==> src/rtl/uart_tx_framer.sv <==
// rtl/uart_tx_framer.sv - frames NWORDS 64-bit cipher words plus a 128-bit tag into UART byte loads
module uart_tx_framer #(
  parameter int NWORDS = 23,
  parameter int GUARD  = 4
) (
  input  logic         clock_i,
  input  logic         resetb_i,
  input  logic         start_i,
  input  logic [63:0]  word_i,
  input  logic         word_valid_i,
  output logic         word_ready_o,
  input  logic [127:0] tag_i,
  input  logic         tag_valid_i,
  input  logic         TxBusy_i,
  output logic [7:0]   TxByte_o,
  output logic         Load_o,
  output logic         busy_o,
  output logic         done_o
);

  localparam int GW = (GUARD > 1) ? $clog2(GUARD) : 1;

  typedef enum logic [2:0] {IDLE, FETCH, LOAD, WAIT_HI, WAIT_LO, TAG_WAIT, DONE} state_t;

  state_t         state_q, state_d;
  logic [63:0]    word_q;
  logic [127:0]   tag_q;
  logic           tag_latched;
  logic           tag_phase;
  logic [2:0]     byte_cnt;
  logic [4:0]     word_cnt;
  logic [3:0]     tag_cnt;
  logic [GW-1:0]  guard_cnt;
  logic [7:0]     byte_q;
  logic [7:0]     cur_byte;
  logic           start_frame, take_word, load_fire, byte_adv, word_adv, tag_go, tag_adv;

  // Byte 0 is the most significant byte of the word or tag.
  assign cur_byte = tag_phase ? 8'(tag_q >> {~tag_cnt, 3'b000})
                              : 8'(word_q >> {~byte_cnt, 3'b000});

  assign start_frame  = (state_q == IDLE) && start_i;
  assign word_ready_o = (state_q == FETCH);
  assign busy_o       = (state_q != IDLE);
  assign done_o       = (state_q == DONE);
  assign Load_o       = load_fire;
  assign TxByte_o     = load_fire ? cur_byte : byte_q;

  always_ff @(posedge clock_i or negedge resetb_i) begin
    if (!resetb_i) state_q <= IDLE;
    else           state_q <= state_d;
  end

  always_comb begin
    state_d   = state_q;
    take_word = 1'b0;
    load_fire = 1'b0;
    byte_adv  = 1'b0;
    word_adv  = 1'b0;
    tag_go    = 1'b0;
    tag_adv   = 1'b0;
    case (state_q)
      IDLE:    if (start_i) state_d = FETCH;
      FETCH:   if (word_valid_i) begin take_word = 1'b1; state_d = LOAD; end
      LOAD:    if (!TxBusy_i) begin load_fire = 1'b1; state_d = WAIT_HI; end
      WAIT_HI: if (TxBusy_i || guard_cnt == GW'(GUARD - 1)) state_d = WAIT_LO;
      WAIT_LO: if (!TxBusy_i) begin
        if (tag_phase) begin
          if (tag_cnt != 4'd15) begin tag_adv = 1'b1; state_d = LOAD; end
          else state_d = DONE;
        end else if (byte_cnt != 3'd7) begin
          byte_adv = 1'b1; state_d = LOAD;
        end else if (word_cnt != 5'(NWORDS - 1)) begin
          word_adv = 1'b1; state_d = FETCH;
        end else begin
          state_d = TAG_WAIT;
        end
      end
      TAG_WAIT: if (tag_latched || tag_valid_i) begin tag_go = 1'b1; state_d = LOAD; end
      DONE:    state_d = IDLE;
      default: state_d = IDLE;
    endcase
  end

  always_ff @(posedge clock_i or negedge resetb_i) begin
    if (!resetb_i) begin
      word_q      <= '0;
      tag_q       <= '0;
      tag_latched <= 1'b0;
      tag_phase   <= 1'b0;
      byte_cnt    <= '0;
      word_cnt    <= '0;
      tag_cnt     <= '0;
      guard_cnt   <= '0;
      byte_q      <= '0;
    end else begin
      // The first tag_valid_i seen since start_i wins; later pulses are ignored.
      if (start_frame) begin
        tag_latched <= tag_valid_i;
        if (tag_valid_i) tag_q <= tag_i;
        tag_phase <= 1'b0;
        byte_cnt  <= '0;
        word_cnt  <= '0;
        tag_cnt   <= '0;
      end else if (state_q != IDLE && !tag_latched && tag_valid_i) begin
        tag_latched <= 1'b1;
        tag_q       <= tag_i;
      end
      if (take_word) begin
        word_q   <= word_i;
        byte_cnt <= '0;
      end
      if (byte_adv) byte_cnt <= byte_cnt + 3'd1;
      if (word_adv) word_cnt <= word_cnt + 5'd1;
      if (tag_go) begin
        tag_phase <= 1'b1;
        tag_cnt   <= '0;
      end
      if (tag_adv) tag_cnt <= tag_cnt + 4'd1;
      if (load_fire) begin
        byte_q    <= cur_byte;
        guard_cnt <= '0;
      end else if (state_q == WAIT_HI && guard_cnt != GW'(GUARD - 1)) begin
        guard_cnt <= guard_cnt + GW'(1);
      end
    end
  end

endmodule

==> config.mk <==
export PLATFORM = ihp-sg13g2
export DESIGN_NAME = uart_tx_framer
export DESIGN_NICKNAME = d
export VERILOG_FILES = /design/src/rtl/uart_tx_framer.sv
export SDC_FILE = /design/constraint.sdc
export NUM_CORES = 1
export LEC_CHECK = 0
export BUFFER_PORTS_ARGS = -buffer_cell sg13g2_buf_2
export CAP_MARGIN = 10
export CORE_MARGIN = 20
export CORE_UTILIZATION = 40
export CTS_BUF_LIST = sg13g2_buf_8
export CTS_CLUSTER_DIAMETER = 80
export DETAILED_ROUTE_END_ITERATION = 6
export PLACE_DENSITY = 0.71
export SETUP_SLACK_MARGIN = 0.05
export SLEW_MARGIN = 30
export SYNTH_ARGS = -nofsm -noshare
export SYNTH_HDL_FRONTEND = slang
export SYNTH_SLANG_ARGS = --single-unit
==> constraint.sdc <==
create_clock -name clock_i -period 2.45 [get_ports clock_i]
set_clock_uncertainty 0.15 [all_clocks]
set_input_delay 0.3675 -clock clock_i [delete_from_list [all_inputs] [get_ports clock_i]]
set_output_delay 0.3675 -clock clock_i [all_outputs]
set_load 0.05 [all_outputs]
==> results of run 1 <==
[area by class of cell]
cell class	count	area (um2)	share of cell area, %
clock buffer	33	778.4	3.625
clock inverter	3	19.96	0.09295
timing repair buffer	314	2702	12.58
sequential	219	10730	49.97
inverter	11	59.88	0.2789
multi-input combinational	424	7183	33.45
[per-stage QoR]
stage	hold WS [ps]	utilization (%)	cell area, um2	worst slack [ps]
4_1_cts	114.6	46.65	21470	153.7
2_1_floorplan	139.8	-	19010	608.9
5_1_grt	99.76	46.65	21470	51.30
3_3_place_gp	136.8	44.91	20670	504.2
3_5_place_dp	154.0	44.91	20670	475.8
6_report	135.2	46.65	21470	199.4
[timing repair]
item / in CTS / in global routing
setup endpoints to repair: 0 / 2
gates resized for setup: 0 / 1
hold buffers: 0 / 0
[kinds of logic (layout without fill, tap and decap cells)]
group | count (synthesis) | after routing | synth area share, %
buffers and inverters | 67 | 361 | 5.757
muxes | 267 | 267 | 29.90
and+or+nand+nor | 100 | 100 | 4.869
DFF | 219 | 219 | 56.45
AOI/OAI and AO/OA | 57 | 57 | 3.026
[sequential cells by signal, indices dropped and copies added, names as in the netlist]
name and cells:
byte_cnt 3, byte_q 8, guard_cnt 2, state_q 3, tag_cnt 4, tag_latched 1, tag_phase 1, tag_q 128
word_cnt 5, word_q 64
[worst register-to-register path, stage by stage, from the launching register on]
cell and delay (ps):
dfrbpq_1 320, buf_1 280, nand3_1 260, nor2_2 110, nand4_1 190, buf_1 200
mux2_1 160, a21o_1 120
[final timing paths]
path	start	to	slack, ps	depth (start not counted)
max	tag_cnt[1]$_DFFE_PN0P_	TxByte_o[6]	200	7
min	word_i[11]	word_q[11]$_DFFE_PN0P_	140	2
max reg2reg	byte_cnt[0]$_DFFE_PN0P_	word_cnt[3]$_DFFE_PN0P_	560	7
min reg2reg	byte_q[2]$_DFF_PN0_	byte_q[2]$_DFF_PN0_	160	1
max in group asynchronous	resetb_i	tag_q[107]$_DFFE_PN0P_	1240	4
min in group asynchronous	resetb_i	tag_q[69]$_DFFE_PN0P_	220	1
[synthesized netlist by cell type]
cell and number:
mux2_1 225, dfrbpq_1 219, mux4_1 42, o21ai_1 33, nor2_1 17, buf_2 16, or2_1 16, a21o_1 13
buf_1 13, buf_16 11, inv_1 11, nand2_1 10, buf_4 9, nand4_1 9, nor3_1 9, nand3_1 8
a21oi_1 7, buf_8 7, nand2b_1 6, nor4_1 6, and2_1 4, nor2b_1 4, a22oi_1 3, nand3b_1 3
nor2b_2 2, a221oi_1 1, and2_2 1, and3_1 1, and4_1 1, nand2_2 1, nor2_2 1, nor3_2 1
[power by group through the flow]
stage	logic (uW)	registers, uW	clock network, uW
2_1_floorplan	2770	7570	0
3_3_place_gp	3090	7940	0
3_5_place_dp	3120	7910	0
4_1_cts	3150	7860	1870
5_1_grt	3390	7990	1990
6_report	3130	7850	1860
[routing by layer]
metal	global-route usage, %	routed length, um
Metal5	0	0
Metal4	0.03931	202
Metal3	13.15	18450
Metal2	16.93	19390
==> metrics.txt, run 1 <==
commonest cells after routing, fill and taps aside=mux2_1, dfrbpq_1, buf_2, buf_1, mux4_1; vias after detailed routing=6519; maximum clock path buffer count=3; Initial Utilization=41.29%; max_cap viols=0; Root Buffer Master=buf_8; Mean Syn Cell Area=26.77 um2; fin cells=1004; H-tree depth=2; worst rel slew slack=85.87%; Buffers on Ports=209; CTS tree=done; DR vias/cell=6.493; GRT overflow=0; first-pass GRT wire length=55.61 mm; # rows=56; initial antenna violation count=0; Synth area leader=dfrbpq_1; status=finished, final reports clean; area grow syn2layout=12.97%; WP data arrival=1730 ps; layout cell share with drive strength beyond 1=25.70%; Post-Place Cells=968; Well Taps=0; gate count of the mapped netlist=710; Seq cells post-synth=219; max-fanout violation count=0; combinational share of power=24.4%; Clock Latency Late Sink=270 ps; # diodes=0; worst-path cell chain=buf_1, mux2_1, mux4_1, nor2_1, nor4_1, a21o_1, buf_2; drt wl/cell=37.90 um; DPL Wire Length=31.19 mm; Pleak=1.681 uW; fill count=2565; vias in the first global route=7462; Largest delay share family, worst path=multiplexers; critical path fanouts, max=8; clock sinks=219; Routed WL=38.05 mm; clock transition at the registers of the reported paths=40 ps; Worst setup EP type=output port; switching power share of the total=21.57%; num ports=210; setup violators final=0; Tot Pwr=12830 uW; design internal power=10060 uW; PD cells=597.7 nW/um2; Fmax achieved=444.3 MHz; Pre-Repair DR Iteration Count=4; DRT iter0 DRCs=207; Clock power frac=14.5%; Seq/Total Area, Yosys=56.45%; count of pins over their slew limit=0; Setup crit start kind=flop; worst min path class=in -> reg; die area=66550 um2; Setup TNS=0 ps; Synth warnings=1; RSZ-0062 raised after global routing=no; Die W=258.0 um; top cells by area, synth=dfrbpq_1, mux2_1, mux4_1, buf_16, o21ai_1; Detail Route Antenna Nets=0; slew at the pin closest to its max-slew limit=354.3 ps; Num CTS Buffers=33; GR Util All Layers=7.443%; commonest non-fill, non-tap cell in the layout=mux2_1; WP data required=1930 ps; power share of the sequential group=61.1%; Final min period=2251 ps; Worst Path Buf+Inv=2; Final Hold Viols=0; # DRC=0; die height=258.0 um; gpl congestion=0.5647; slowest cell on the critical path=dfrbpq_1; post-synth cell types=32; worst vdd ir=6563 uV; Syn Nets=908; crit path kind=reg -> out; Yosys top cell area share=56.45%; largest net degree at the start of global routing=9; nets@finish=1201; Core Area=46030 um2; cell area after synthesis=19010 um2; Worst path max stage delay=300 ps; postcts setup bufs=0; Switch Pwr=2769 uW; ratio of final minimum period to clock period=91.86%
Power figures use the tool's default switching activity.
==> run 2: changes to the inputs <==
--- a/config.mk
+++ b/config.mk
@@ -12,7 +12,7 @@
 export CTS_BUF_LIST = sg13g2_buf_8
 export CTS_CLUSTER_DIAMETER = 80
 export DETAILED_ROUTE_END_ITERATION = 6
-export PLACE_DENSITY = 0.71
+export PLACE_DENSITY_LB_ADDON = 0.12
 export SETUP_SLACK_MARGIN = 0.05
 export SLEW_MARGIN = 30
 export SYNTH_ARGS = -nofsm -noshare
==> run 2 against run 1 <==
Effect of this change:
- power fell by 0.17%
- die area stayed put
- flip-flop and latch count did not move
- critical endpoint is now TxByte_o[3]
- largest cell class unchanged
- highest routed layer unchanged
==> metrics.txt, run 2 (synthesized netlist as in run 1, its figures left out) <==
GRT overflow=0 (unchanged); gpl congestion=0.5644 (about the same); Setup crit start kind=flop; Core Area=46030 um2 (unchanged); commonest cells after routing, fill and taps aside=mux2_1, buf_2, dfrbpq_1, buf_1, mux4_1; max_cap viols=0 (unchanged); WP data required=1930 ps (about the same); Pleak=1.676 uW (-0.31%); Detail Route Antenna Nets=0 (unchanged); DRT Metal2 WL=20.53 mm (+5.9%); setup violators final=0 (unchanged); worst min path class=in -> reg; Well Taps=0 (unchanged); # DRC=0 (unchanged); DP Area=20690 um2 (about the same); # diodes=0 (unchanged); hold_buf cts=0 (unchanged); DPL Wire Length=32.82 mm (+5.2%); num ports=210 (unchanged); Die W=258.0 um (unchanged); crit path kind=reg -> out; Hold Startpoint=tag_i[19]; Fmax achieved=437.8 MHz (-1.5%); routed wl Metal3=18.94 mm (+2.6%); R2R Path Start=byte_cnt[2]$_DFFE_PN0P_; slowest cell on the critical path=dfrbpq_1; H-tree depth=2 (unchanged); worst rel slew slack=83.43% (-2.4 points); clock sinks=219 (unchanged); CTS tree=done; GR Util All Layers=7.812% (+0.37 points); Worst setup startpoint=tag_cnt[1]$_DFFE_PN0P_; Worst setup EP type=output port; count of pins over their slew limit=0 (unchanged); Final Hold Viols=0 (unchanged); DR vias/cell=6.577 (+1.3%); maximum clock path buffer count=3 (unchanged); # rows=56 (unchanged); Largest delay share family, worst path=multiplexers; commonest non-fill, non-tap cell in the layout=mux2_1; Initial Utilization=41.29% (unchanged); layout cell share with drive strength beyond 1=26.34% (+0.64 points); die area=66550 um2 (unchanged); Worst Path Buf+Inv=2 (unchanged); fill count=2591 (+1.0%); ratio of final minimum period to clock period=93.22% (+1.4 points); RSZ-0062 raised after global routing=no; max reg flops=128 (unchanged); DRT iter0 DRCs=262 (+27%); Buffers on Ports=209 (unchanged); Root Buffer Master=buf_8; Worst path max stage delay=240 ps (-60 ps); first-pass GRT wire length=58.91 mm (+5.9%); nets@finish=1207 (+0.50%); largest registers=tag_q: 128 flops, word_q: 64 flops, byte_q: 8 flops; vias in the first global route=7561 (+1.3%); Clock Latency Late Sink=270 ps (about the same); drt wl/cell=39.49 um (+4.2%); critical path fanouts, max=8 (unchanged); Pre-Repair DR Iteration Count=4 (unchanged); WP data arrival=1770 ps (+40 ps); slew at the pin closest to its max-slew limit=415.5 ps (+61.16 ps); area grow syn2layout=13.13%; initial antenna violation count=0 (unchanged); die height=258.0 um (unchanged); Finished Cell Area=21500 um2 (+0.14%); Num CTS Buffers=33 (unchanged); Metal4 WL=414 um (+100%); largest reg by FF count=tag_q; status=finished, final reports clean; largest net degree at the start of global routing=9 (unchanged); worst-path cell chain=buf_1, mux2_1, mux4_1, nor2_1, nor4_1, a21o_1, buf_2; Routed WL=39.88 mm (+4.8%); vias after detailed routing=6643 (+1.9%); max-fanout violation count=0 (unchanged); clock transition at the registers of the reported paths=30 ps (about the same); Setup TNS=0 ps (unchanged); Final min period=2284 ps (+33.29 ps); worst vdd ir=4784 uV (-27%); PD cells=595.8 nW/um2 (-0.31%)
==> run 2: cell count changes in the layout (fill, tap and decap cells not counted), sizes merged <==
| cell | before | now |
|---|---|---|
| buf | 347 | 353 |
==> run 2: final timing paths <==
check                      slack, ps                       to  cells past startpoint
max in group asynchronous       1190      byte_q[5]$_DFF_PN0_                      4
max reg2reg                      340  word_cnt[2]$_DFFE_PN0P_                      8
min                              140    tag_q[19]$_DFFE_PN0P_                      2
min reg2reg                      160   tag_q[116]$_DFFE_PN0P_                      1
max                              170              TxByte_o[3]                      7
min in group asynchronous        340   word_q[56]$_DFFE_PN0P_                      2
==> run 2: metrics by stage <==
stage	hold slack, ps	instances	worst slack [ps]	util (%)	power, uW
2_1_floorplan	139.8	710	608.9	-	10340
3_3_place_gp	152.0	974	426.6	44.95	10980
3_5_place_dp	159.1	974	374.9	44.95	11040
4_1_cts	112.1	1010	75.01	46.69	12910
5_1_grt	100.5	1010	57.53	46.71	13400
6_report	138.8	1010	166.1	46.71	12810
==> run 2: report_power, final <==
part | internal, uW | switching [uW]
logic | 1880 | 1280
registers | 7180 | 616
clock network | 998 | 860
total | 10100 | 2750
==> run 2: final cells by class <==
| cell class | count | area (um2) | area share [%] |
|---|---|---|---|
| clock buffer | 33 | 778.4 | 3.620 |
| clock inverter | 3 | 19.96 | 0.09283 |
| inverter | 11 | 61.69 | 0.2869 |
| multi-input combinational | 424 | 7183 | 33.41 |
| sequential | 219 | 10730 | 49.90 |
| timing repair buffer | 320 | 2729 | 12.69 |
==> run 2: routing by layer <==
layer	GRT usage [%]	up-vias	part of all wire (%)
Metal1	-	3437	-
Metal2	18.34	3141	51
Metal3	13.35	65	47
Metal4	0.04586	0	1.0
Metal5	0	-	0
==> run 2: what timing repair did <==
item | in CTS | in global routing
resized for setup | 0 | 6
setup buffers | 0 | 0
endpoints found under the setup margin | 0 | 7
==> run 3: changes to the inputs <==
==> constraint.sdc (replaced) <==
create_clock -name clock_i -period 2.3 [get_ports clock_i]
set_clock_uncertainty 0.15 [all_clocks]
set_input_delay 0.345 -clock clock_i [delete_from_list [all_inputs] [get_ports clock_i]]
set_output_delay 0.345 -clock clock_i [all_outputs]
set_load 0.05 [all_outputs]
==> run 3 against run 2 <==
Effect of this change:
- register-to-register slack better by 70 ps
- flip-flop and latch count unchanged
- largest cell class unchanged
- largest power group unchanged
- clock power rose by 7%
==> metrics.txt, run 3 (synthesized netlist as in run 1, its figures left out) <==
largest net degree at the start of global routing=9 (unchanged); worst-path cell chain=buf_1, mux4_1, o21ai_1, nor4_1, a21o_1, buf_2; Die W=258.0 um (unchanged); Fmax achieved=475.7 MHz; vias after detailed routing=6590 (-0.80%); Detail Route Antenna Nets=0 (unchanged); hold_buf cts=0 (unchanged); critical path fanouts, max=5 (-3); GRT overflow=0 (unchanged); WP data arrival=1610 ps (-160 ps); initial antenna violation count=0 (unchanged); worst rel slew slack=85.37% (+1.9 points); CTS tree=done; worst vdd ir=12420 uV (+160%); routed wl Metal3=19.34 mm (+2.1%); Metal4 GRT Util=0.3341% (+0.29 points); Final Hold Viols=0 (unchanged); die height=258.0 um (unchanged); Largest delay share family, worst path=buffers and inverters; slowest cell on the critical path=mux4_1; grt Metal2 use=17.66% (-0.67 points); DR vias/cell=6.518 (-0.90%); Routed WL=40.04 mm (+0.39%); fill count=2583 (-0.31%); clock transition at the registers of the reported paths=30 ps (about the same); layout cell share with drive strength beyond 1=26.51% (+0.17 points); Worst setup EP type=output port; worst-case reg-to-reg path depth=8 (unchanged); Reg area=10730 um2 (about the same); Clock Latency Late Sink=270 ps (about the same); # DRC=0 (unchanged); Worst path max stage delay=360 ps (+120 ps); gpl congestion=0.5749 (+1.9%); fin cells=1011 (+0.099%); area of the multi-input gates=7183 um2 (unchanged); Buffers on Ports=209 (unchanged); DPL Wire Length=32.85 mm (about the same); Setup crit start kind=flop; Core Area=46030 um2 (unchanged); Pleak=1.676 uW (about the same); Final min period=2102 ps; first-pass GRT wire length=58.90 mm (about the same); Initial Utilization=41.29% (unchanged); Setup TNS=0 ps (unchanged); crit path kind=reg -> out; DRT iter0 DRCs=256 (-2.3%); Hold Path Cell Cnt=2 (unchanged); slew at the pin closest to its max-slew limit=366.8 ps (-48.68 ps); worst min path class=in -> reg; count of pins over their slew limit=0 (unchanged); clock sinks=219 (unchanged); nets@finish=1209 (+0.17%); setup violators final=0 (unchanged); Worst Path Buf+Inv=2 (unchanged); Metal3 usage=13.72% (+0.37 points); Metal4 WL=840 um (+100%); maximum clock path buffer count=3 (unchanged); Pre-Repair DR Iteration Count=4 (unchanged); num ports=210 (unchanged); # diodes=0 (unchanged); commonest cells after routing, fill and taps aside=mux2_1, buf_2, dfrbpq_1, buf_1, mux4_1; GR Util All Layers=7.831% (+0.019 points); WP data required=1800 ps (-130 ps); Num CTS Buffers=33 (unchanged); RSZ-0062 raised after global routing=no; Stages on worst setup path=6 (-1); largest registers=tag_q: 128 flops, word_q: 64 flops, byte_q: 8 flops; grt peak-use layer=Metal2; ratio of final minimum period to clock period=91.40%; commonest non-fill, non-tap cell in the layout=mux2_1; # rows=56 (unchanged); DRT Metal2 WL=19.86 mm (-3.3%); area grow syn2layout=13.48%; vias in the first global route=7605 (+0.58%); max reg flops=128 (unchanged); drt wl/cell=39.60 um (+0.29%); die area=66550 um2 (unchanged); Root Buffer Master=buf_8; Well Taps=0 (unchanged); H-tree depth=2 (unchanged); PD cells=634.8 nW/um2 (+6.5%); status=finished, final reports clean; max_cap viols=0 (unchanged); largest reg by FF count=tag_q; Post-Place Cells=974 (unchanged); max-fanout violation count=0 (unchanged)
run 3: changes by cell type in the layout (fill, tap and decap cells not counted), sizes merged:
cell	delta
buf	+2
inv	-1
run 3: area by class of cell:
cell class / count / share of cell area [%]
multi-input combinational: 424 / 33.31
clock inverter: 2 / 0.07571
inverter: 11 / 0.2860
clock buffer: 33 / 3.609
timing repair buffer: 322 / 12.96
sequential: 219 / 49.76
run 3: worst paths after layout:
check / end / from / slack (ps)
setup / recovery: TxByte_o[0] / byte_cnt[2]$_DFFE_PN0P_ / 200
hold / removal: word_q[7]$_DFFE_PN0P_ / word_i[7] / 110
setup reg to reg: word_cnt[3]$_DFFE_PN0P_ / byte_cnt[2]$_DFFE_PN0P_ / 410
hold reg to reg: byte_q[3]$_DFF_PN0_ / byte_q[3]$_DFF_PN0_ / 160
max in group asynchronous: tag_q[96]$_DFFE_PN0P_ / resetb_i / 1140
min in group asynchronous: word_q[47]$_DFFE_PN0P_ / resetb_i / 290
run 3: repair_timing:
| item | CTS | global route |
|---|---|---|
| setup endpoints to repair | 6 | 8 |
| setup buffers | 0 | 2 |
| pin swaps | 0 | 1 |
| resized for setup | 5 | 8 |
| hold endpoints to repair | 0 | 0 |
run 3: metrics by stage:
step | power, uW | instance area, um2 | hold WS [ps] | util, % | worst slack (ps)
after CTS | 13800 | 21520 | 88.76 | 46.75 | 82.40
final | 13690 | 21570 | 113.1 | 46.86 | 197.7
after detailed placement | 11800 | 20710 | 154.5 | 44.99 | 245.5
after global placement | 11730 | 20710 | 154.9 | 44.99 | 301.7
after global routing | 14320 | 21570 | 76.95 | 46.86 | 58.52
after floorplan | 11020 | 19010 | 139.8 | - | 503.9
run 3: metal layers:
| metal | vias up | share of wire, % |
|---|---|---|
| Metal3 | 81 | 48 |
| Metal2 | 3059 | 50 |
| Metal1 | 3450 | - |
| Metal5 | - | 0 |
| Metal4 | 0 | 2.1 |
run 3: report_power, final:
group / internal, uW / switching [uW]
clock network: 1060 / 927
logic: 2020 / 1350
registers: 7650 / 686
total: 10700 / 2960
